### config.mk
export PLATFORM = asap7
export DESIGN_NAME = coeff_loader
export DESIGN_NICKNAME = d
export VERILOG_FILES = /design/src/rtl/coeff_loader.sv
export SDC_FILE = /design/constraint.sdc
export NUM_CORES = 1
export LEC_CHECK = 0
export BUFFER_PORTS_ARGS = -buffer_cell BUFx4_ASAP7_75t_R
export CAP_MARGIN = 20
export CORE_AREA = 3 3 10.2 10.4
export CORNER = WC
export CTS_CLUSTER_DIAMETER = 10
export DETAILED_ROUTE_END_ITERATION = 6
export DIE_AREA = 0 0 13.2 13.4
export GPL_TIMING_DRIVEN = 0
export PLACE_DENSITY = 0.8
export SLEW_MARGIN = 20
export SYNTH_ARGS = -nofsm -noshare
export SYNTH_HDL_FRONTEND = slang
export SYNTH_SLANG_ARGS = --single-unit
export TNS_END_PERCENT = 100
### constraint.sdc
# times in ps, capacitances in fF
create_clock -name clk -period 520 [get_ports clk]
set_input_delay 52 -clock clk [delete_from_list [all_inputs] [get_ports clk]]
set_output_delay 52 -clock clk [all_outputs]
set_load 2 [all_outputs]
### src/rtl/coeff_loader.sv
// Writer side of the coefficient RAM: assembles 16-bit taps from a framed byte stream.
// Optional trailing XOR checksum byte is enabled with `define COEFF_LOADER_CKSUM_EN.
module coeff_loader #(
    parameter int TAPS        = 4,
    parameter int NUM_FILTERS = 16,
    parameter int ADDR_W      = 11,
    parameter int DATA_W      = 16
) (
    input  logic              clk,
    input  logic              reset,
    input  logic [7:0]        byte_in,
    input  logic              byte_valid,
    output logic              byte_ready,
    output logic              wr_en,
    output logic [ADDR_W-1:0] wr_addr,
    output logic [DATA_W-1:0] wr_data,
    output logic              busy,
    output logic              done,
    output logic              err
);

    localparam int TAP_SH = $clog2(TAPS);
    localparam int TAP_W  = (TAP_SH > 0) ? TAP_SH : 1;

`ifdef COEFF_LOADER_CKSUM_EN
    typedef enum logic [2:0] {S_IDLE, S_HI, S_LO, S_WRITE, S_CKSUM} state_t;
`else
    typedef enum logic [1:0] {S_IDLE, S_HI, S_LO, S_WRITE} state_t;
`endif

    state_t            state_q, state_d;
    logic [TAP_W-1:0]  tap_q;
    logic [3:0]        filter_q;
    logic [7:0]        hi_q;
    logic [ADDR_W-1:0] wr_addr_q;
    logic [DATA_W-1:0] wr_data_q;
    logic              err_q;
    logic              hdr_ok;
    logic              accept_hdr, bad_hdr, ld_hi, ld_lo, tap_inc;
    logic [ADDR_W-1:0] addr_next;
`ifdef COEFF_LOADER_CKSUM_EN
    logic [7:0]        cksum_q;
    logic              done_q;
    logic              ck_ok, ck_bad;
`else
    logic              last_write;
`endif

    assign hdr_ok    = (byte_in[7:4] == 4'hA) && (32'(byte_in[3:0]) < 32'(NUM_FILTERS));
    assign addr_next = (ADDR_W'(filter_q) << TAP_SH) + ADDR_W'(tap_q);

    always_ff @(posedge clk or negedge reset) begin
        if (!reset) state_q <= S_IDLE;
        else        state_q <= state_d;
    end

    always_comb begin
        state_d    = state_q;
        byte_ready = 1'b1;
        wr_en      = 1'b0;
        accept_hdr = 1'b0;
        bad_hdr    = 1'b0;
        ld_hi      = 1'b0;
        ld_lo      = 1'b0;
        tap_inc    = 1'b0;
`ifdef COEFF_LOADER_CKSUM_EN
        ck_ok      = 1'b0;
        ck_bad     = 1'b0;
`else
        last_write = 1'b0;
`endif
        case (state_q)
            S_IDLE: begin
                if (byte_valid) begin
                    if (hdr_ok) begin
                        accept_hdr = 1'b1;
                        state_d    = S_HI;
                    end else begin
                        bad_hdr = 1'b1;
                    end
                end
            end
            S_HI: begin
                if (byte_valid) begin
                    ld_hi   = 1'b1;
                    state_d = S_LO;
                end
            end
            S_LO: begin
                if (byte_valid) begin
                    ld_lo   = 1'b1;
                    state_d = S_WRITE;
                end
            end
            S_WRITE: begin
                byte_ready = 1'b0;
                wr_en      = 1'b1;
                if (tap_q == TAP_W'(TAPS - 1)) begin
`ifdef COEFF_LOADER_CKSUM_EN
                    state_d = S_CKSUM;
`else
                    last_write = 1'b1;
                    state_d    = S_IDLE;
`endif
                end else begin
                    tap_inc = 1'b1;
                    state_d = S_HI;
                end
            end
`ifdef COEFF_LOADER_CKSUM_EN
            S_CKSUM: begin
                if (byte_valid) begin
                    ck_ok   = (byte_in == cksum_q);
                    ck_bad  = (byte_in != cksum_q);
                    state_d = S_IDLE;
                end
            end
`endif
            default: state_d = S_IDLE;
        endcase
    end

    // Datapath: header latch, byte assembly and the registered write beat.
    always_ff @(posedge clk or negedge reset) begin
        if (!reset) begin
            tap_q     <= '0;
            filter_q  <= '0;
            hi_q      <= '0;
            wr_addr_q <= '0;
            wr_data_q <= '0;
            err_q     <= 1'b0;
        end else begin
            if (accept_hdr) begin
                filter_q <= byte_in[3:0];
                tap_q    <= '0;
                err_q    <= 1'b0;
            end
            if (bad_hdr) err_q <= 1'b1;
            if (ld_hi)   hi_q  <= byte_in;
            if (ld_lo) begin
                wr_data_q <= DATA_W'({hi_q, byte_in});
                wr_addr_q <= addr_next;
            end
            if (tap_inc) tap_q <= tap_q + 1'b1;
`ifdef COEFF_LOADER_CKSUM_EN
            if (ck_bad) err_q <= 1'b1;
`endif
        end
    end

`ifdef COEFF_LOADER_CKSUM_EN
    // Running XOR seeds with the header and folds in every coefficient byte.
    always_ff @(posedge clk or negedge reset) begin
        if (!reset) begin
            cksum_q <= '0;
            done_q  <= 1'b0;
        end else begin
            if (accept_hdr)         cksum_q <= byte_in;
            else if (ld_hi | ld_lo) cksum_q <= cksum_q ^ byte_in;
            done_q <= ck_ok;
        end
    end
    assign done = done_q;
`else
    assign done = last_write;
`endif

    assign wr_addr = wr_addr_q;
    assign wr_data = wr_data_q;
    assign err     = err_q;
    assign busy    = (state_q != S_IDLE);

endmodule

==> results of run 1 <==
[metal layers]
| metal | up-vias | GRT usage (%) | wire, um |
|---|---|---|---|
| M2 | 1016 | 7.50 | 183 |
| M7 | - | 0 | 0 |
| M4 | 35 | 2.65 | 82 |
| M6 | 0 | 0 | 0 |
| M3 | 126 | 8.30 | 291 |
| M1 | 740 | - | - |
| M5 | 0 | 2.18 | 42 |
[state kept, by name (all words and copies together), names as in the netlist]
signal and flops:
err 1, filter_q 4, hi_q 8, state_q 2
tap_q 2, wr_addr 6, wr_data 16
[stage by stage]
step / power (mW) / instance area [sq um] / utilization (%) / hold slack [ps]
finish: 0.341 / 35.6 / 71.1 / 11.9
global route: 0.356 / 35.6 / 71.1 / 12.3
CTS: 0.344 / 35.6 / 71.1 / 13.5
detailed placement: 0.305 / 34.7 / 69.3 / 84.5
global placement: 0.303 / 34.7 / 69.3 / 83.8
floorplan: 0.249 / 29.5 / - / 23.8
[cells in the mapped netlist (all sizes together)]
master,count
AO32,2
OR3,11
INV,39
DFFASRHQN,39
AND2,2
AND4,26
TIEHI,1
AO21,14
AND3,1
OA21,10
NOR2,4
BUF,19
TIELO,1
NAND3,1
NAND2,3
AOI21,15
[critical path, delay by kind of cell, from the launching register on]
kind / cells / cell delay [ps]
AND/OR/NAND/NOR: 1 / 29
buffers and inverters: 3 / 136
flip-flops: 1 / 111
[what timing repair did]
action | 4_1_cts | 5_1_grt
hold buffers | 1 | 0
endpoints found under the hold margin | 39 | 0
setup endpoints to repair | 0 | 0
[cell type report]
type,instances,area share (%)
sequential,39,41.6
multi-input combinational,89,26.1
timing repair buffer,37,10.5
tie,44,5.41
buffer,19,4.96
inverter,39,4.92
tap,52,4.26
clock buffer,8,2.21
[path summary, 6_finish.rpt]
check | from | end | depth (start not counted) | slack [ps]
worst min-delay path | reset | wr_data[6] | 2 | 12
min in group clk | byte_valid | wr_data[4] | 3 | 22
worst min register to register | wr_data[11] | wr_data[11] | 1 | 82
worst max register to register | state_q[1] | wr_data[5] | 5 | 187
max in group asynchronous | reset | wr_addr[1] | 2 | 465
worst max-delay path | state_q[0] | busy | 4 | 112
[kinds of logic (layout without fill, tap and decap cells)]
family | count (synthesis) | in the layout | synth area share [%]
and+or+nand+nor | 48 | 48 | 18.0
AOI/OAI and AO/OA | 41 | 41 | 15.6
other | 2 | 44 | 0.316
buffers and inverters | 58 | 103 | 12.7
DFF | 39 | 39 | 53.4
[power by group through the flow]
stage / combinational, mW / sequential (mW) / clock (mW)
floorplan: 0.110 / 0.139 / 0
global placement: 0.162 / 0.141 / 0
detailed placement: 0.163 / 0.142 / 0
CTS: 0.164 / 0.139 / 0.0406
global route: 0.172 / 0.141 / 0.0428
finish: 0.162 / 0.139 / 0.0399
==> report_table.html, run 1 <==
<table>
<tr><th>Metric</th><th>Value</th></tr>
<tr><th colspan="2">Status</th></tr>
<tr><td>Run status</td><td>finished, final reports clean</td></tr>
<tr><th colspan="2">Drt</th></tr>
<tr><td>Total number of vias</td><td>1917</td></tr>
<tr><td>Remaining antenna violation count after routing</td><td>0</td></tr>
<tr><td>Average detailed-routed wire length per instance</td><td>1.83 um</td></tr>
<tr><td>DRT Wirelength</td><td>600 um</td></tr>
<tr><td>Average vias per placed instance</td><td>5.86</td></tr>
<tr><td>First-pass iteration count of the detailed router</td><td>4</td></tr>
<tr><td>DR iter-0 viols</td><td>63</td></tr>
<tr><td>Post-route DRC</td><td>0</td></tr>
<tr><th colspan="2">Final layout</th></tr>
<tr><td>Top library cells by usage in the layout, fill and taps aside</td><td>DFFASRHQNx1_ASAP7_75t_R, TIEHIx1_ASAP7_75t_R, INVx1_ASAP7_75t_R</td></tr>
<tr><td>Final cell count without fillers</td><td>327</td></tr>
<tr><td>Footprint of the flip-flops and latches</td><td>between 10 and 15 sq um</td></tr>
<tr><td>Fraction of final layout cells sized beyond drive strength 1</td><td>approximately 32%</td></tr>
<tr><td>Antenna fix cells</td><td>0</td></tr>
<tr><td>Multi-input gate area</td><td>between 9 and 10 sq um</td></tr>
<tr><td>Filler Cells Inserted</td><td>between 200 and 300</td></tr>
<tr><td>Area added between synthesis and finish</td><td>28.5%</td></tr>
<tr><td>Count of nets after finishing</td><td>about 290</td></tr>
<tr><th colspan="2">Placement</th></tr>
<tr><td>Cell count after placement</td><td>~320</td></tr>
<tr><td>Pre-CTS setup slack</td><td>198 ps</td></tr>
<tr><td>GPL Wtd Cong</td><td>0.503</td></tr>
<tr><td>Total half-perimeter wirelength after legalization and detailed placement</td><td>472 um</td></tr>
<tr><td>Port-buffer cells</td><td>36</td></tr>
<tr><th colspan="2">Logic synthesis</th></tr>
<tr><td>Sequential fraction of the synthesis area</td><td>53.4%</td></tr>
<tr><td>Largest cells by area after synthesis</td><td>DFFASRHQNx1_ASAP7_75t_R, AND4x1_ASAP7_75t_R, AOI21x1_ASAP7_75t_R, INVx1_ASAP7_75t_R, OA21x2_ASAP7_75t_R</td></tr>
<tr><td>Share of the synthesized area in the top cell type</td><td>a little over half</td></tr>
<tr><td>Unique cell type count in the Yosys netlist</td><td>23</td></tr>
<tr><td>Count of warnings emitted by yosys</td><td>1</td></tr>
<tr><td>Flop and latch count out of synthesis</td><td>39</td></tr>
<tr><td>Synthesized instance count</td><td>between 150 and 200</td></tr>
<tr><td>Synth Cell Area</td><td>between 20 and 30 sq um</td></tr>
<tr><td>Cell type contributing the most total cell area after synthesis</td><td>DFFASRHQNx1_ASAP7_75t_R</td></tr>
<tr><td>Mean post-synth cell area</td><td>0.147 sq um</td></tr>
<tr><th colspan="2">Timing</th></tr>
<tr><td>Final worst setup slack</td><td>112 ps</td></tr>
<tr><td>RSZ-0062 raised after global routing</td><td>no</td></tr>
<tr><td>Top achievable clock speed</td><td>2450 MHz</td></tr>
<tr><td>Share of the clock period used by the worst path</td><td>roughly four fifths</td></tr>
<tr><td>Final setup fails</td><td>0</td></tr>
<tr><td>Hold violation count in the final report</td><td>0</td></tr>
<tr><td>Max-slew headroom at the worst pin</td><td>58.1%</td></tr>
<tr><td>Final setup TNS</td><td>0 ps</td></tr>
<tr><td>Slew at the pin closest to its max-slew limit</td><td>134 ps</td></tr>
<tr><td>Min cycle time layout</td><td>just over 400 ps</td></tr>
<tr><td>Max Transition Viols Final</td><td>0</td></tr>
<tr><td>Setup Skew</td><td>6.73 ps</td></tr>
<tr><th colspan="2">Global route</th></tr>
<tr><td>Aggregate global routing overflow</td><td>0</td></tr>
<tr><td>Vias in the first global route</td><td>1865</td></tr>
<tr><td>Global Route Usage Sum</td><td>4.21%</td></tr>
<tr><td>First-pass GRT wire length</td><td>948 um</td></tr>
<tr><td>Maximum number of pins on one net before global-route repair</td><td>40</td></tr>
<tr><th colspan="2">Critical path</th></tr>
<tr><td>Master of the slowest instance on the critical path</td><td>DFFASRHQNx1_ASAP7_75t_R</td></tr>
<tr><td>Worst-path cell chain</td><td>BUFx6f &gt; BUFx2 &gt; NAND2x1 &gt; BUFx4</td></tr>
<tr><td>Element type at the critical path start</td><td>register</td></tr>
<tr><td>Delay of the slowest cell on the worst path</td><td>around 110 ps</td></tr>
<tr><td>Worst EP required</td><td>468 ps</td></tr>
<tr><td>CP Capture Type</td><td>output port</td></tr>
<tr><td>Data arrival at the endpoint of the critical path</td><td>356 ps</td></tr>
<tr><td>Setup Crit Path Kind</td><td>reg -&gt; out</td></tr>
<tr><td>Maximum net fanout on the critical path</td><td>10</td></tr>
<tr><th colspan="2">Run</th></tr>
<tr><td>Maximum capacitance violations</td><td>0</td></tr>
<tr><th colspan="2">Pwr</th></tr>
<tr><td>Share of total power in sequential cells</td><td>40.8%</td></tr>
<tr><td>Pint</td><td>0.221 mW</td></tr>
<tr><td>Max IR drop VDD</td><td>2000 uV</td></tr>
<tr><td>Clock network power share</td><td>11.7%</td></tr>
<tr><td>Switching share of power</td><td>between 30% and 40%</td></tr>
<tr><td>PD cells</td><td>9590 nW/um^2</td></tr>
<tr><td>Power share of the combinational group</td><td>about 47%</td></tr>
<tr><td>Switching pwr</td><td>0.120 mW</td></tr>
<tr><td>Leakage power</td><td>approximately 340 nW</td></tr>
<tr><th colspan="2">Clocking</th></tr>
<tr><td>Cell at the root of the clock tree</td><td>BUFx2_ASAP7_75t_R</td></tr>
<tr><td>Number of clock sinks</td><td>39</td></tr>
<tr><td>Post-CTS setup buffer count</td><td>0</td></tr>
<tr><td>H-Tree Level Count</td><td>2</td></tr>
<tr><td>Total clock buffers created by CTS</td><td>5</td></tr>
<tr><td>Number of gates given a new drive strength after cts</td><td>0</td></tr>
<tr><td>Clock tree from TritonCTS</td><td>done</td></tr>
<tr><td>Post-CTS clock slew at the launch and capture registers of the worst setup and hold paths</td><td>52 ps</td></tr>
<tr><td>Clock network latency to the later pin of the worst-skew pair</td><td>77 ps</td></tr>
<tr><td>Maximum buffer depth of the clock tree</td><td>2</td></tr>
<tr><th colspan="2">Hold path</th></tr>
<tr><td>Worst hold path type</td><td>in -&gt; async</td></tr>
<tr><th colspan="2">Die</th></tr>
<tr><td>Total die area</td><td>approximately 180 sq um</td></tr>
<tr><td>Number of standard-cell rows in the floorplan</td><td>26</td></tr>
<tr><td>Floorplan die height</td><td>13.4 um</td></tr>
<tr><td>Core ar.</td><td>50.0 sq um</td></tr>
<tr><td>Count of pins on the block boundary</td><td>43</td></tr>
<tr><td>Die boundary width</td><td>13.2 um</td></tr>
<tr><td>Starting Density</td><td>a little under three fifths</td></tr>
</table>
Note: power is estimated with default switching activity, not from simulation.
==> inputs of run 2 (changes only) <==
--- a/config.mk
+++ b/config.mk
@@ -5,15 +5,16 @@
 export SDC_FILE = /design/constraint.sdc
 export NUM_CORES = 1
 export LEC_CHECK = 0
+export ABC_AREA = 1
 export BUFFER_PORTS_ARGS = -buffer_cell BUFx4_ASAP7_75t_R
 export CAP_MARGIN = 20
-export CORE_AREA = 3 3 10.2 10.4
+export CORE_AREA = 3 3 10.8 11
 export CORNER = WC
 export CTS_CLUSTER_DIAMETER = 10
 export DETAILED_ROUTE_END_ITERATION = 6
-export DIE_AREA = 0 0 13.2 13.4
+export DIE_AREA = 0 0 13.8 14
 export GPL_TIMING_DRIVEN = 0
-export PLACE_DENSITY = 0.8
+export PLACE_DENSITY = 0.75
 export SLEW_MARGIN = 20
 export SYNTH_ARGS = -nofsm -noshare
 export SYNTH_HDL_FRONTEND = slang
==> constraint.sdc (replaced) <==
# times in ps, capacitances in fF
create_clock -name clk -period 330 [get_ports clk]
set_input_delay 33 -clock clk [delete_from_list [all_inputs] [get_ports clk]]
set_output_delay 33 -clock clk [all_outputs]
set_load 2 [all_outputs]
==> run 2 against run 1 <==
Effect of this change:
- the run now ends with negative setup slack unresolved
- via count down 3.6%
- synthesized area up 5.3%
- first-iteration DRC count up 13%
- sequential cell count unchanged
- worst setup slack worse by 110 ps
- register-to-register slack worse by 190 ps
- total power up 73%
- largest cell class unchanged
==> report_table.html, run 2 <==
<table>
<tr><th>Metric</th><th>Value</th></tr>
<tr><th colspan="2">Pwr</th></tr>
<tr><td>Max IR drop VDD</td><td>3260 uV (+63%)</td></tr>
<tr><td>Leakage power</td><td>427 nW (+27%)</td></tr>
<tr><td>Power consumption</td><td>0.589 mW (+73%)</td></tr>
<tr><td>PD cells</td><td>14700 nW/um^2 (+53%)</td></tr>
<tr><th colspan="2">Global route</th></tr>
<tr><td>Vias in the first global route</td><td>1783 (-4.4%)</td></tr>
<tr><td>First-pass GRT wire length</td><td>892 um (-5.9%)</td></tr>
<tr><td>Aggregate global routing overflow</td><td>0 (unchanged)</td></tr>
<tr><td>Maximum number of pins on one net before global-route repair</td><td>40 (unchanged)</td></tr>
<tr><td>Global Route Usage Sum</td><td>3.64% (-0.57 points)</td></tr>
<tr><th colspan="2">Critical path</th></tr>
<tr><td>Maximum net fanout on the critical path</td><td>6 (-4)</td></tr>
<tr><td>Delay of the slowest cell on the worst path</td><td>102 ps (-9 ps)</td></tr>
<tr><td>Worst-path cell chain</td><td>BUFx6f &gt; NOR2x2 &gt; AND2x2 &gt; BUFx6f</td></tr>
<tr><td>Master of the slowest instance on the critical path</td><td>DFFASRHQNx1_ASAP7_75t_R</td></tr>
<tr><td>Worst EP required</td><td>297 ps (-171 ps)</td></tr>
<tr><td>FF-to-FF path depth</td><td>5 (unchanged)</td></tr>
<tr><td>Element type at the critical path start</td><td>register</td></tr>
<tr><td>Launching point of the worst reg2reg path</td><td>state_q[1]</td></tr>
<tr><td>Data arrival at the endpoint of the critical path</td><td>300 ps (-56 ps)</td></tr>
<tr><td>Setup Crit Path Kind</td><td>reg -&gt; out</td></tr>
<tr><td>Setup slack, reg-to-reg</td><td>2 ps (-185 ps)</td></tr>
<tr><td>Top cell by count, worst path</td><td>BUFx6f_ASAP7_75t_R</td></tr>
<tr><td>CP Capture Type</td><td>output port</td></tr>
<tr><td>Capture point of the worst reg-to-reg path</td><td>wr_data[0]</td></tr>
<tr><th colspan="2">Die</th></tr>
<tr><td>Core ar.</td><td>58.8 sq um (+17%)</td></tr>
<tr><td>Count of pins on the block boundary</td><td>43 (unchanged)</td></tr>
<tr><td>Die boundary width</td><td>13.8 um (+4.5%)</td></tr>
<tr><td>Floorplan die height</td><td>14 um (+4.5%)</td></tr>
<tr><td>Number of standard-cell rows in the floorplan</td><td>28 (+7.7%)</td></tr>
<tr><td>Total die area</td><td>193 sq um (+9.2%)</td></tr>
<tr><td>Starting Density</td><td>49.6% (-5.7 points)</td></tr>
<tr><th colspan="2">Logic synthesis</th></tr>
<tr><td>Synth Cell Area</td><td>29.1 sq um (+5.3%)</td></tr>
<tr><td>Share of the synthesized area in the top cell type</td><td>50.7% (-2.7 points)</td></tr>
<tr><td>Cell type contributing the most total cell area after synthesis</td><td>DFFASRHQNx1_ASAP7_75t_R</td></tr>
<tr><td>Count of warnings emitted by yosys</td><td>1 (unchanged)</td></tr>
<tr><td>Largest cells by area after synthesis</td><td>DFFASRHQNx1_ASAP7_75t_R, OAI21x1_ASAP7_75t_R, NAND2x2_ASAP7_75t_R, INVx1_ASAP7_75t_R, NAND2x1_ASAP7_75t_R</td></tr>
<tr><td>Unique cell type count in the Yosys netlist</td><td>21 (-8.7%)</td></tr>
<tr><td>Flop and latch count out of synthesis</td><td>39 (unchanged)</td></tr>
<tr><td>Sequential fraction of the synthesis area</td><td>50.7% (-2.7 points)</td></tr>
<tr><td>Mean post-synth cell area</td><td>0.152 sq um (+3.1%)</td></tr>
<tr><td>Most frequently used flop master after synthesis</td><td>DFFASRHQNx1_ASAP7_75t_R</td></tr>
<tr><td>Fraction of registers with async set/reset</td><td>100% (unchanged)</td></tr>
<tr><td>Most frequent cells after synthesis</td><td>OAI21x1_ASAP7_75t_R, INVx1_ASAP7_75t_R, DFFASRHQNx1_ASAP7_75t_R</td></tr>
<tr><td>Dominant cell by count in the synthesized netlist</td><td>OAI21x1_ASAP7_75t_R</td></tr>
<tr><td>Synthesized instance count</td><td>192 (+2.1%)</td></tr>
<tr><th colspan="2">Drt</th></tr>
<tr><td>First-pass iteration count of the detailed router</td><td>3 (-1)</td></tr>
<tr><td>Total number of vias</td><td>1848 (-3.6%)</td></tr>
<tr><td>M3 wire length</td><td>261 um (-10%)</td></tr>
<tr><td>Average vias per placed instance</td><td>5.13 (-12%)</td></tr>
<tr><td>Post-route DRC</td><td>0 (unchanged)</td></tr>
<tr><td>Detailed-routing wirelength on M2</td><td>189 um (+3.3%)</td></tr>
<tr><td>DR iter-0 viols</td><td>71 (+13%)</td></tr>
<tr><td>Remaining antenna violation count after routing</td><td>0 (unchanged)</td></tr>
<tr><td>M4 wire len</td><td>70 um (-15%)</td></tr>
<tr><td>DRT Wirelength</td><td>561 um (-6.5%)</td></tr>
<tr><td>Average detailed-routed wire length per instance</td><td>1.56 um (-15%)</td></tr>
<tr><th colspan="2">Final layout</th></tr>
<tr><td>Top library cells by usage in the layout, fill and taps aside</td><td>OAI21x1_ASAP7_75t_R, INVx1_ASAP7_75t_R, DFFASRHQNx1_ASAP7_75t_R, TIEHIx1_ASAP7_75t_R, BUFx4_ASAP7_75t_R</td></tr>
<tr><td>Number of flip-flops in the largest register</td><td>16 (unchanged)</td></tr>
<tr><td>Fraction of final layout cells sized beyond drive strength 1</td><td>36.5% (+4.5 points)</td></tr>
<tr><td>Most common cell after layout, fill and taps aside</td><td>OAI21x1_ASAP7_75t_R</td></tr>
<tr><td>Area added between synthesis and finish</td><td>37.6%</td></tr>
<tr><td>Antenna fix cells</td><td>0 (unchanged)</td></tr>
<tr><td>Filler Cells Inserted</td><td>308 (+16%)</td></tr>
<tr><td>Count of nets after finishing</td><td>315 (+11%)</td></tr>
<tr><th colspan="2">Clocking</th></tr>
<tr><td>Maximum buffer depth of the clock tree</td><td>2 (unchanged)</td></tr>
<tr><td>Number of clock sinks</td><td>39 (unchanged)</td></tr>
<tr><td>Total clock buffers created by CTS</td><td>5 (unchanged)</td></tr>
<tr><td>Clock network latency to the later pin of the worst-skew pair</td><td>78 ps (about the same)</td></tr>
<tr><td>Clock tree from TritonCTS</td><td>done</td></tr>
<tr><td>Cell at the root of the clock tree</td><td>BUFx2_ASAP7_75t_R</td></tr>
<tr><td>H-Tree Level Count</td><td>2 (unchanged)</td></tr>
<tr><td>Post-CTS clock slew at the launch and capture registers of the worst setup and hold paths</td><td>53 ps (about the same)</td></tr>
<tr><th colspan="2">Timing</th></tr>
<tr><td>Share of the clock period used by the worst path</td><td>101%</td></tr>
<tr><td>Max-slew headroom at the worst pin</td><td>70.6% (+12 points)</td></tr>
<tr><td>Setup Skew</td><td>8.28 ps (+1.55 ps)</td></tr>
<tr><td>Min cycle time layout</td><td>333 ps</td></tr>
<tr><td>Top achievable clock speed</td><td>3000 MHz</td></tr>
<tr><td>Max Transition Viols Final</td><td>0 (unchanged)</td></tr>
<tr><td>RSZ-0062 raised after global routing</td><td>yes</td></tr>
<tr><td>Final setup fails</td><td>1 (+1)</td></tr>
<tr><td>Worst hold slack after final layout</td><td>15.4 ps (+3.43 ps)</td></tr>
<tr><td>Hold violation count in the final report</td><td>0 (unchanged)</td></tr>
<tr><td>Slew at the pin closest to its max-slew limit</td><td>94.0 ps (-39.9 ps)</td></tr>
<tr><td>Final worst setup slack</td><td>-3.20 ps (-115 ps)</td></tr>
<tr><td>Final setup TNS</td><td>-3.20 ps (-3.20 ps)</td></tr>
<tr><th colspan="2">Hold path</th></tr>
<tr><td>Count of cells along the worst hold path</td><td>4</td></tr>
<tr><td>Source of the worst hold timing path</td><td>byte_in[7]</td></tr>
<tr><td>Hold path endpoint</td><td>wr_data[7]</td></tr>
<tr><td>Worst hold path type</td><td>in -&gt; reg</td></tr>
<tr><th colspan="2">Status</th></tr>
<tr><td>Run status</td><td>finished, violations left</td></tr>
<tr><td>Failing checks</td><td>negative setup slack</td></tr>
<tr><th colspan="2">Placement</th></tr>
<tr><td>GPL Wtd Cong</td><td>0.510 (+1.3%)</td></tr>
<tr><td>Total half-perimeter wirelength after legalization and detailed placement</td><td>452 um (-4.2%)</td></tr>
<tr><td>Port-buffer cells</td><td>37 (+2.8%)</td></tr>
<tr><th colspan="2">Run</th></tr>
<tr><td>Maximum capacitance violations</td><td>0 (unchanged)</td></tr>
</table>
run 2: cell types whose count changed after synthesis, moves of 4 or more:
cell                 before  now
OA21x2_ASAP7_75t_R       10    1
AO21x1_ASAP7_75t_R        8    2
AND4x1_ASAP7_75t_R       26    0
BUFx2_ASAP7_75t_R        13    5
INVx1_ASAP7_75t_R        37   41
OR3x1_ASAP7_75t_R        10    2
NAND2x2_ASAP7_75t_R       1   18
OAI21x1_ASAP7_75t_R       0   42
AOI21x1_ASAP7_75t_R      15    1
NAND2x1_ASAP7_75t_R       2   20
AO21x2_ASAP7_75t_R        6    0
run 2: worst max-delay path by stage:
| stage | startpoint | to | cells after the start |
|---|---|---|---|
| floorplan | state_q[0] | wr_addr[1] | 5 |
| global placement | state_q[0] | wr_addr[1] | 5 |
| detailed placement | state_q[0] | wr_addr[0] | 5 |
| CTS | state_q[1] | done | 4 |
| global route | state_q[0] | done | 4 |
| finish | state_q[1] | done | 4 |
run 2: timing repair:
action,CTS,global route
pin swaps,1,2
setup buffers,7,7
hold endpoints to repair,60,0
gates cloned,0,1
endpoints found under the setup margin,29,30
hold buffers,12,0
run 2: kinds of logic (layout without fill, tap and decap cells):
| kind of cell | after synthesis | count (layout) | share of synthesized area [%] |
|---|---|---|---|
| buffers and inverters | 55 | 125 | 12.0 |
| other | 2 | 44 | 0.300 |
| AOI/OAI and AO/OA | 46 | 46 | 18.2 |
| and+or+nand+nor | 50 | 50 | 18.8 |
| DFF | 39 | 39 | 50.7 |
run 2: power by group:
| group | internal (mW) | switching (mW) |
|---|---|---|
| Sequential | 0.181 | 0.0256 |
| Combinational | 0.155 | 0.165 |
| Clock | 0.0300 | 0.0331 |
| Total | 0.365 | 0.224 |
run 2: worst max-delay path, delay by kind of cell, from the launching register on:
kind	cells	cell delay, ps
flops	1	102
simple gates	2	56
buf+inv	2	63
run 2: through the flow:
step	setup slack [ps]	std cells	instance area (sq um)	util (%)
finish	-3.20	360	40.1	68.2
detailed placement	-17.7	327	36.5	62.1
floorplan	2.38	234	31.1	-
global route	-19.0	360	40.1	68.2
global placement	-16.7	327	36.5	62.1
CTS	-6.60	352	38.8	66.0
run 2: cell type report:
class / instances / area [sq um] / area share (%)
inverter: 42 / 1.92 / 4.80
clock buffer: 7 / 0.744 / 1.85
tie: 44 / 1.92 / 4.80
buffer: 12 / 1.85 / 4.62
multi-input combinational: 96 / 10.9 / 27.3
sequential: 39 / 14.8 / 36.9
tap: 56 / 1.63 / 4.07
timing repair buffer: 64 / 6.30 / 15.7
run 2: routing by layer:
metal,part of all wire [%],track usage (%)
M6,0,0
M4,12,2.11
M7,0,0
M2,34,7.04
M5,6.8,2.26
M3,47,6.57
==> inputs of run 3 (changes only) <==
--- a/config.mk
+++ b/config.mk
@@ -8,13 +8,14 @@
 export ABC_AREA = 1
 export BUFFER_PORTS_ARGS = -buffer_cell BUFx4_ASAP7_75t_R
 export CAP_MARGIN = 20
-export CORE_AREA = 3 3 10.8 11
+export CELL_PAD_IN_SITES_DETAIL_PLACEMENT = 1
+export CELL_PAD_IN_SITES_GLOBAL_PLACEMENT = 1
+export CORE_AREA = 3 3 11.7 11.9
 export CORNER = WC
-export CTS_CLUSTER_DIAMETER = 10
 export DETAILED_ROUTE_END_ITERATION = 6
-export DIE_AREA = 0 0 13.8 14
+export DIE_AREA = 0 0 14.7 14.9
 export GPL_TIMING_DRIVEN = 0
-export PLACE_DENSITY = 0.75
+export PLACE_DENSITY_LB_ADDON = 0.1
 export SLEW_MARGIN = 20
 export SYNTH_ARGS = -nofsm -noshare
 export SYNTH_HDL_FRONTEND = slang
==> run 3 against run 2 <==
Effect of this change:
- the flow still finishes with violations (negative setup slack)
- critical path depth grew 4
- core utilization shrank 10 points
- hold slack lost 4.5 ps
- final cell count grew 6.4%
- via count grew 7.3%
- die area grew 13%
- cell area grew 8.3%
- clock skew shrank 1.2 ps
- register-to-register slack lost 31 ps
- sequential share of layout area shrank 2.8 points
- non-clock buffer count grew 14
- critical endpoint is now wr_data[13]
==> report_table.html, run 3 (same netlist as run 2, synthesis figures left out) <==
<table>
<tr><th>Metric</th><th>Value</th></tr>
<tr><th colspan="2">Placement</th></tr>
<tr><td>Cell count after placement</td><td>335 (+2.4%)</td></tr>
<tr><td>Total half-perimeter wirelength after legalization and detailed placement</td><td>471 um (+4.1%)</td></tr>
<tr><td>Port-buffer cells</td><td>37 (unchanged)</td></tr>
<tr><td>GPL Wtd Cong</td><td>0.499 (-2.0%)</td></tr>
<tr><td>Pre-CTS setup slack</td><td>-19.4 ps (-1.69 ps)</td></tr>
<tr><th colspan="2">Global route</th></tr>
<tr><td>Global Route Usage Sum</td><td>3.85% (+0.21 points)</td></tr>
<tr><td>Maximum number of pins on one net before global-route repair</td><td>40 (unchanged)</td></tr>
<tr><td>Fraction of M4 tracks used by global routing</td><td>2.40% (+0.29 points)</td></tr>
<tr><td>Vias in the first global route</td><td>2043 (+15%)</td></tr>
<tr><td>Aggregate global routing overflow</td><td>0 (unchanged)</td></tr>
<tr><td>Busiest layer in global routing</td><td>M2</td></tr>
<tr><td>GR Layer Usage M2</td><td>7.57% (+0.53 points)</td></tr>
<tr><td>M3 Track Usage GR</td><td>7.36% (+0.80 points)</td></tr>
<tr><td>First-pass GRT wire length</td><td>1.07 mm (+20%)</td></tr>
<tr><th colspan="2">Status</th></tr>
<tr><td>Run status</td><td>finished, violations left</td></tr>
<tr><td>Failing checks</td><td>negative setup slack</td></tr>
<tr><th colspan="2">Timing</th></tr>
<tr><td>Worst hold slack after final layout</td><td>10.8 ps (-4.54 ps)</td></tr>
<tr><td>Max Transition Viols Final</td><td>0 (unchanged)</td></tr>
<tr><td>Hold violation count in the final report</td><td>0 (unchanged)</td></tr>
<tr><td>Final worst setup slack</td><td>-29.4 ps (-26.2 ps)</td></tr>
<tr><td>Top achievable clock speed</td><td>2780 MHz (-7.3%)</td></tr>
<tr><td>RSZ-0062 raised after global routing</td><td>yes</td></tr>
<tr><td>Final setup TNS</td><td>-769 ps (-765 ps)</td></tr>
<tr><td>Slew at the pin closest to its max-slew limit</td><td>98.6 ps (+4.57 ps)</td></tr>
<tr><td>Max-slew headroom at the worst pin</td><td>69.2% (-1.4 points)</td></tr>
<tr><td>Setup Skew</td><td>7.07 ps (-1.21 ps)</td></tr>
<tr><td>Final setup fails</td><td>34 (+33)</td></tr>
<tr><td>Min cycle time layout</td><td>359 ps (+26.2 ps)</td></tr>
<tr><td>Share of the clock period used by the worst path</td><td>109% (+7.9 points)</td></tr>
<tr><th colspan="2">Die</th></tr>
<tr><td>Number of standard-cell rows in the floorplan</td><td>32 (+14%)</td></tr>
<tr><td>Floorplan die height</td><td>14.9 um (+6.4%)</td></tr>
<tr><td>Core ar.</td><td>74.6 sq um (+27%)</td></tr>
<tr><td>Starting Density</td><td>39.0% (-11 points)</td></tr>
<tr><td>Die boundary width</td><td>14.7 um (+6.5%)</td></tr>
<tr><td>Total die area</td><td>219 sq um (+13%)</td></tr>
<tr><td>Count of pins on the block boundary</td><td>43 (unchanged)</td></tr>
<tr><th colspan="2">Drt</th></tr>
<tr><td>M4 wire len</td><td>76 um (+8.6%)</td></tr>
<tr><td>First-pass iteration count of the detailed router</td><td>2 (-1)</td></tr>
<tr><td>Average detailed-routed wire length per instance</td><td>1.73 um (+11%)</td></tr>
<tr><td>Remaining antenna violation count after routing</td><td>0 (unchanged)</td></tr>
<tr><td>Average vias per placed instance</td><td>5.17 (+0.81%)</td></tr>
<tr><td>Detailed-routing wirelength on M2</td><td>224 um (+19%)</td></tr>
<tr><td>M3 wire length</td><td>327 um (+25%)</td></tr>
<tr><td>DRT Wirelength</td><td>662 um (+18%)</td></tr>
<tr><td>Post-route DRC</td><td>0 (unchanged)</td></tr>
<tr><td>DR iter-0 viols</td><td>62 (-13%)</td></tr>
<tr><td>Total number of vias</td><td>1982 (+7.3%)</td></tr>
<tr><th colspan="2">Final layout</th></tr>
<tr><td>Most common cell after layout, fill and taps aside</td><td>OAI21x1_ASAP7_75t_R</td></tr>
<tr><td>Top library cells by usage in the layout, fill and taps aside</td><td>OAI21x1_ASAP7_75t_R, INVx1_ASAP7_75t_R, DFFASRHQNx1_ASAP7_75t_R, TIEHIx1_ASAP7_75t_R, BUFx4_ASAP7_75t_R</td></tr>
<tr><td>Final cell count without fillers</td><td>383 (+6.4%)</td></tr>
<tr><td>Count of nets after finishing</td><td>329 (+4.4%)</td></tr>
<tr><td>Area added between synthesis and finish</td><td>49.0%</td></tr>
<tr><td>Antenna fix cells</td><td>0 (unchanged)</td></tr>
<tr><td>Number of flip-flops in the largest register</td><td>16 (unchanged)</td></tr>
<tr><td>Fraction of final layout cells sized beyond drive strength 1</td><td>42.0% (+5.5 points)</td></tr>
<tr><td>Filler Cells Inserted</td><td>534 (+73%)</td></tr>
<tr><th colspan="2">Critical path</th></tr>
<tr><td>Element type at the critical path start</td><td>register</td></tr>
<tr><td>Delay of the slowest cell on the worst path</td><td>108 ps (+6 ps)</td></tr>
<tr><td>FF-to-FF path depth</td><td>8 (+3)</td></tr>
<tr><td>Data arrival at the endpoint of the critical path</td><td>409 ps (+109 ps)</td></tr>
<tr><td>CP Launch Point</td><td>state_q[0]</td></tr>
<tr><td>Launching point of the worst reg2reg path</td><td>state_q[0]</td></tr>
<tr><td>Top cell by count, worst path</td><td>BUFx6f_ASAP7_75t_R</td></tr>
<tr><td>Maximum net fanout on the critical path</td><td>8 (+2)</td></tr>
<tr><td>Cell family with most CP delay</td><td>buffers and inverters</td></tr>
<tr><td>Stages on worst setup path</td><td>8 (+4)</td></tr>
<tr><td>CP Capture Type</td><td>register</td></tr>
<tr><td>Worst-path cell chain</td><td>BUFx3 &gt; BUFx6f &gt; INVx5 &gt; OR3x1 &gt; BUFx6f &gt; BUFx12f &gt; NAND2x2 &gt; OAI21x1</td></tr>
<tr><td>Master of the slowest instance on the critical path</td><td>DFFASRHQNx1_ASAP7_75t_R</td></tr>
<tr><td>Number of buffer and inverter instances along the worst setup path</td><td>5 (+3)</td></tr>
<tr><td>Setup Crit Path Kind</td><td>reg -&gt; reg</td></tr>
<tr><td>Worst EP required</td><td>380 ps (+83 ps)</td></tr>
<tr><th colspan="2">Hold path</th></tr>
<tr><td>Worst hold path type</td><td>in -&gt; reg</td></tr>
<tr><td>Count of cells along the worst hold path</td><td>4 (unchanged)</td></tr>
<tr><td>Source of the worst hold timing path</td><td>byte_in[1]</td></tr>
<tr><th colspan="2">Clocking</th></tr>
<tr><td>Number of clock sinks</td><td>39 (unchanged)</td></tr>
<tr><td>Total clock buffers created by CTS</td><td>5 (unchanged)</td></tr>
<tr><td>Maximum buffer depth of the clock tree</td><td>2 (unchanged)</td></tr>
<tr><td>Post-CTS clock slew at the launch and capture registers of the worst setup and hold paths</td><td>55 ps (+2 ps)</td></tr>
<tr><td>Clock network latency to the later pin of the worst-skew pair</td><td>79 ps (+2 ps)</td></tr>
<tr><td>Clock tree from TritonCTS</td><td>done</td></tr>
<tr><td>Cell at the root of the clock tree</td><td>BUFx2_ASAP7_75t_R</td></tr>
<tr><td>H-Tree Level Count</td><td>2 (unchanged)</td></tr>
<tr><th colspan="2">Run</th></tr>
<tr><td>Maximum capacitance violations</td><td>0 (unchanged)</td></tr>
<tr><th colspan="2">Pwr</th></tr>
<tr><td>Leakage power</td><td>511 nW (+20%)</td></tr>
<tr><td>Max IR drop VDD</td><td>2950 uV (-9.4%)</td></tr>
<tr><td>PD cells</td><td>14800 nW/um^2 (+0.55%)</td></tr>
</table>
-- run 3: worst paths after layout --
check,to,slack [ps]
max,wr_data[13],-29
min reg2reg,wr_addr[3],74
max reg2reg,wr_data[13],-29
min in group asynchronous,wr_addr[5],20
max in group asynchronous,state_q[1],265
min,hi_q[1],11
-- run 3: timing repair --
item	in CTS	in global routing
setup buffers	20	5
setup endpoints to repair	29	37
hold buffers	12	0
pin swaps	3	3
endpoints found under the hold margin	60	0
gates cloned	4	1
-- run 3: layer usage --
metal	share of wire (%)	vias to the layer above
M1	-	776
M2	34	1079
M3	49	93
M4	11	34
M5	5.0	0
M6	0	0
M7	0	-
-- run 3: report_power, final --
group / switching [mW] / internal [mW] / total (mW)
sequential: 0.0261 / 0.180 / 0.207
combinational: 0.178 / 0.189 / 0.367
clock: 0.0359 / 0.0311 / 0.0670
total: 0.240 / 0.401 / 0.641
-- run 3: area by class of cell --
cell class / count / area [sq um] / share of cell area [%]
Timing Repair Buffer: 77 / 8.56 / 19.7
Inverter: 42 / 1.94 / 4.47
Clock buffer: 7 / 0.744 / 1.71
Clock inverter: 1 / 0.0729 / 0.168
Buffer: 13 / 2.11 / 4.87
Multi-Input combinational cell: 96 / 11.4 / 26.3
Tap cell: 64 / 1.87 / 4.30
Tie cell: 44 / 1.92 / 4.43
Sequential cell: 39 / 14.8 / 34.0
-- run 3: tightest hold or removal path, delay by kind of cell --
| family | cells | cell delay (ps) |
|---|---|---|
| simple gates | 1 | 17 |
| buf+inv | 2 | 63 |
| compound gates | 1 | 10 |
-- run 3: through the flow --
| stage | power (mW) | utilization [%] | area (sq um) |
|---|---|---|---|
| floorplan | 0.418 | - | 31.1 |
| global route | 0.674 | 58.2 | 43.4 |
| global placement | 0.503 | 49.2 | 36.7 |
| finish | 0.641 | 58.2 | 43.4 |
| detailed placement | 0.506 | 49.2 | 36.7 |
| CTS | 0.623 | 56.2 | 42.0 |
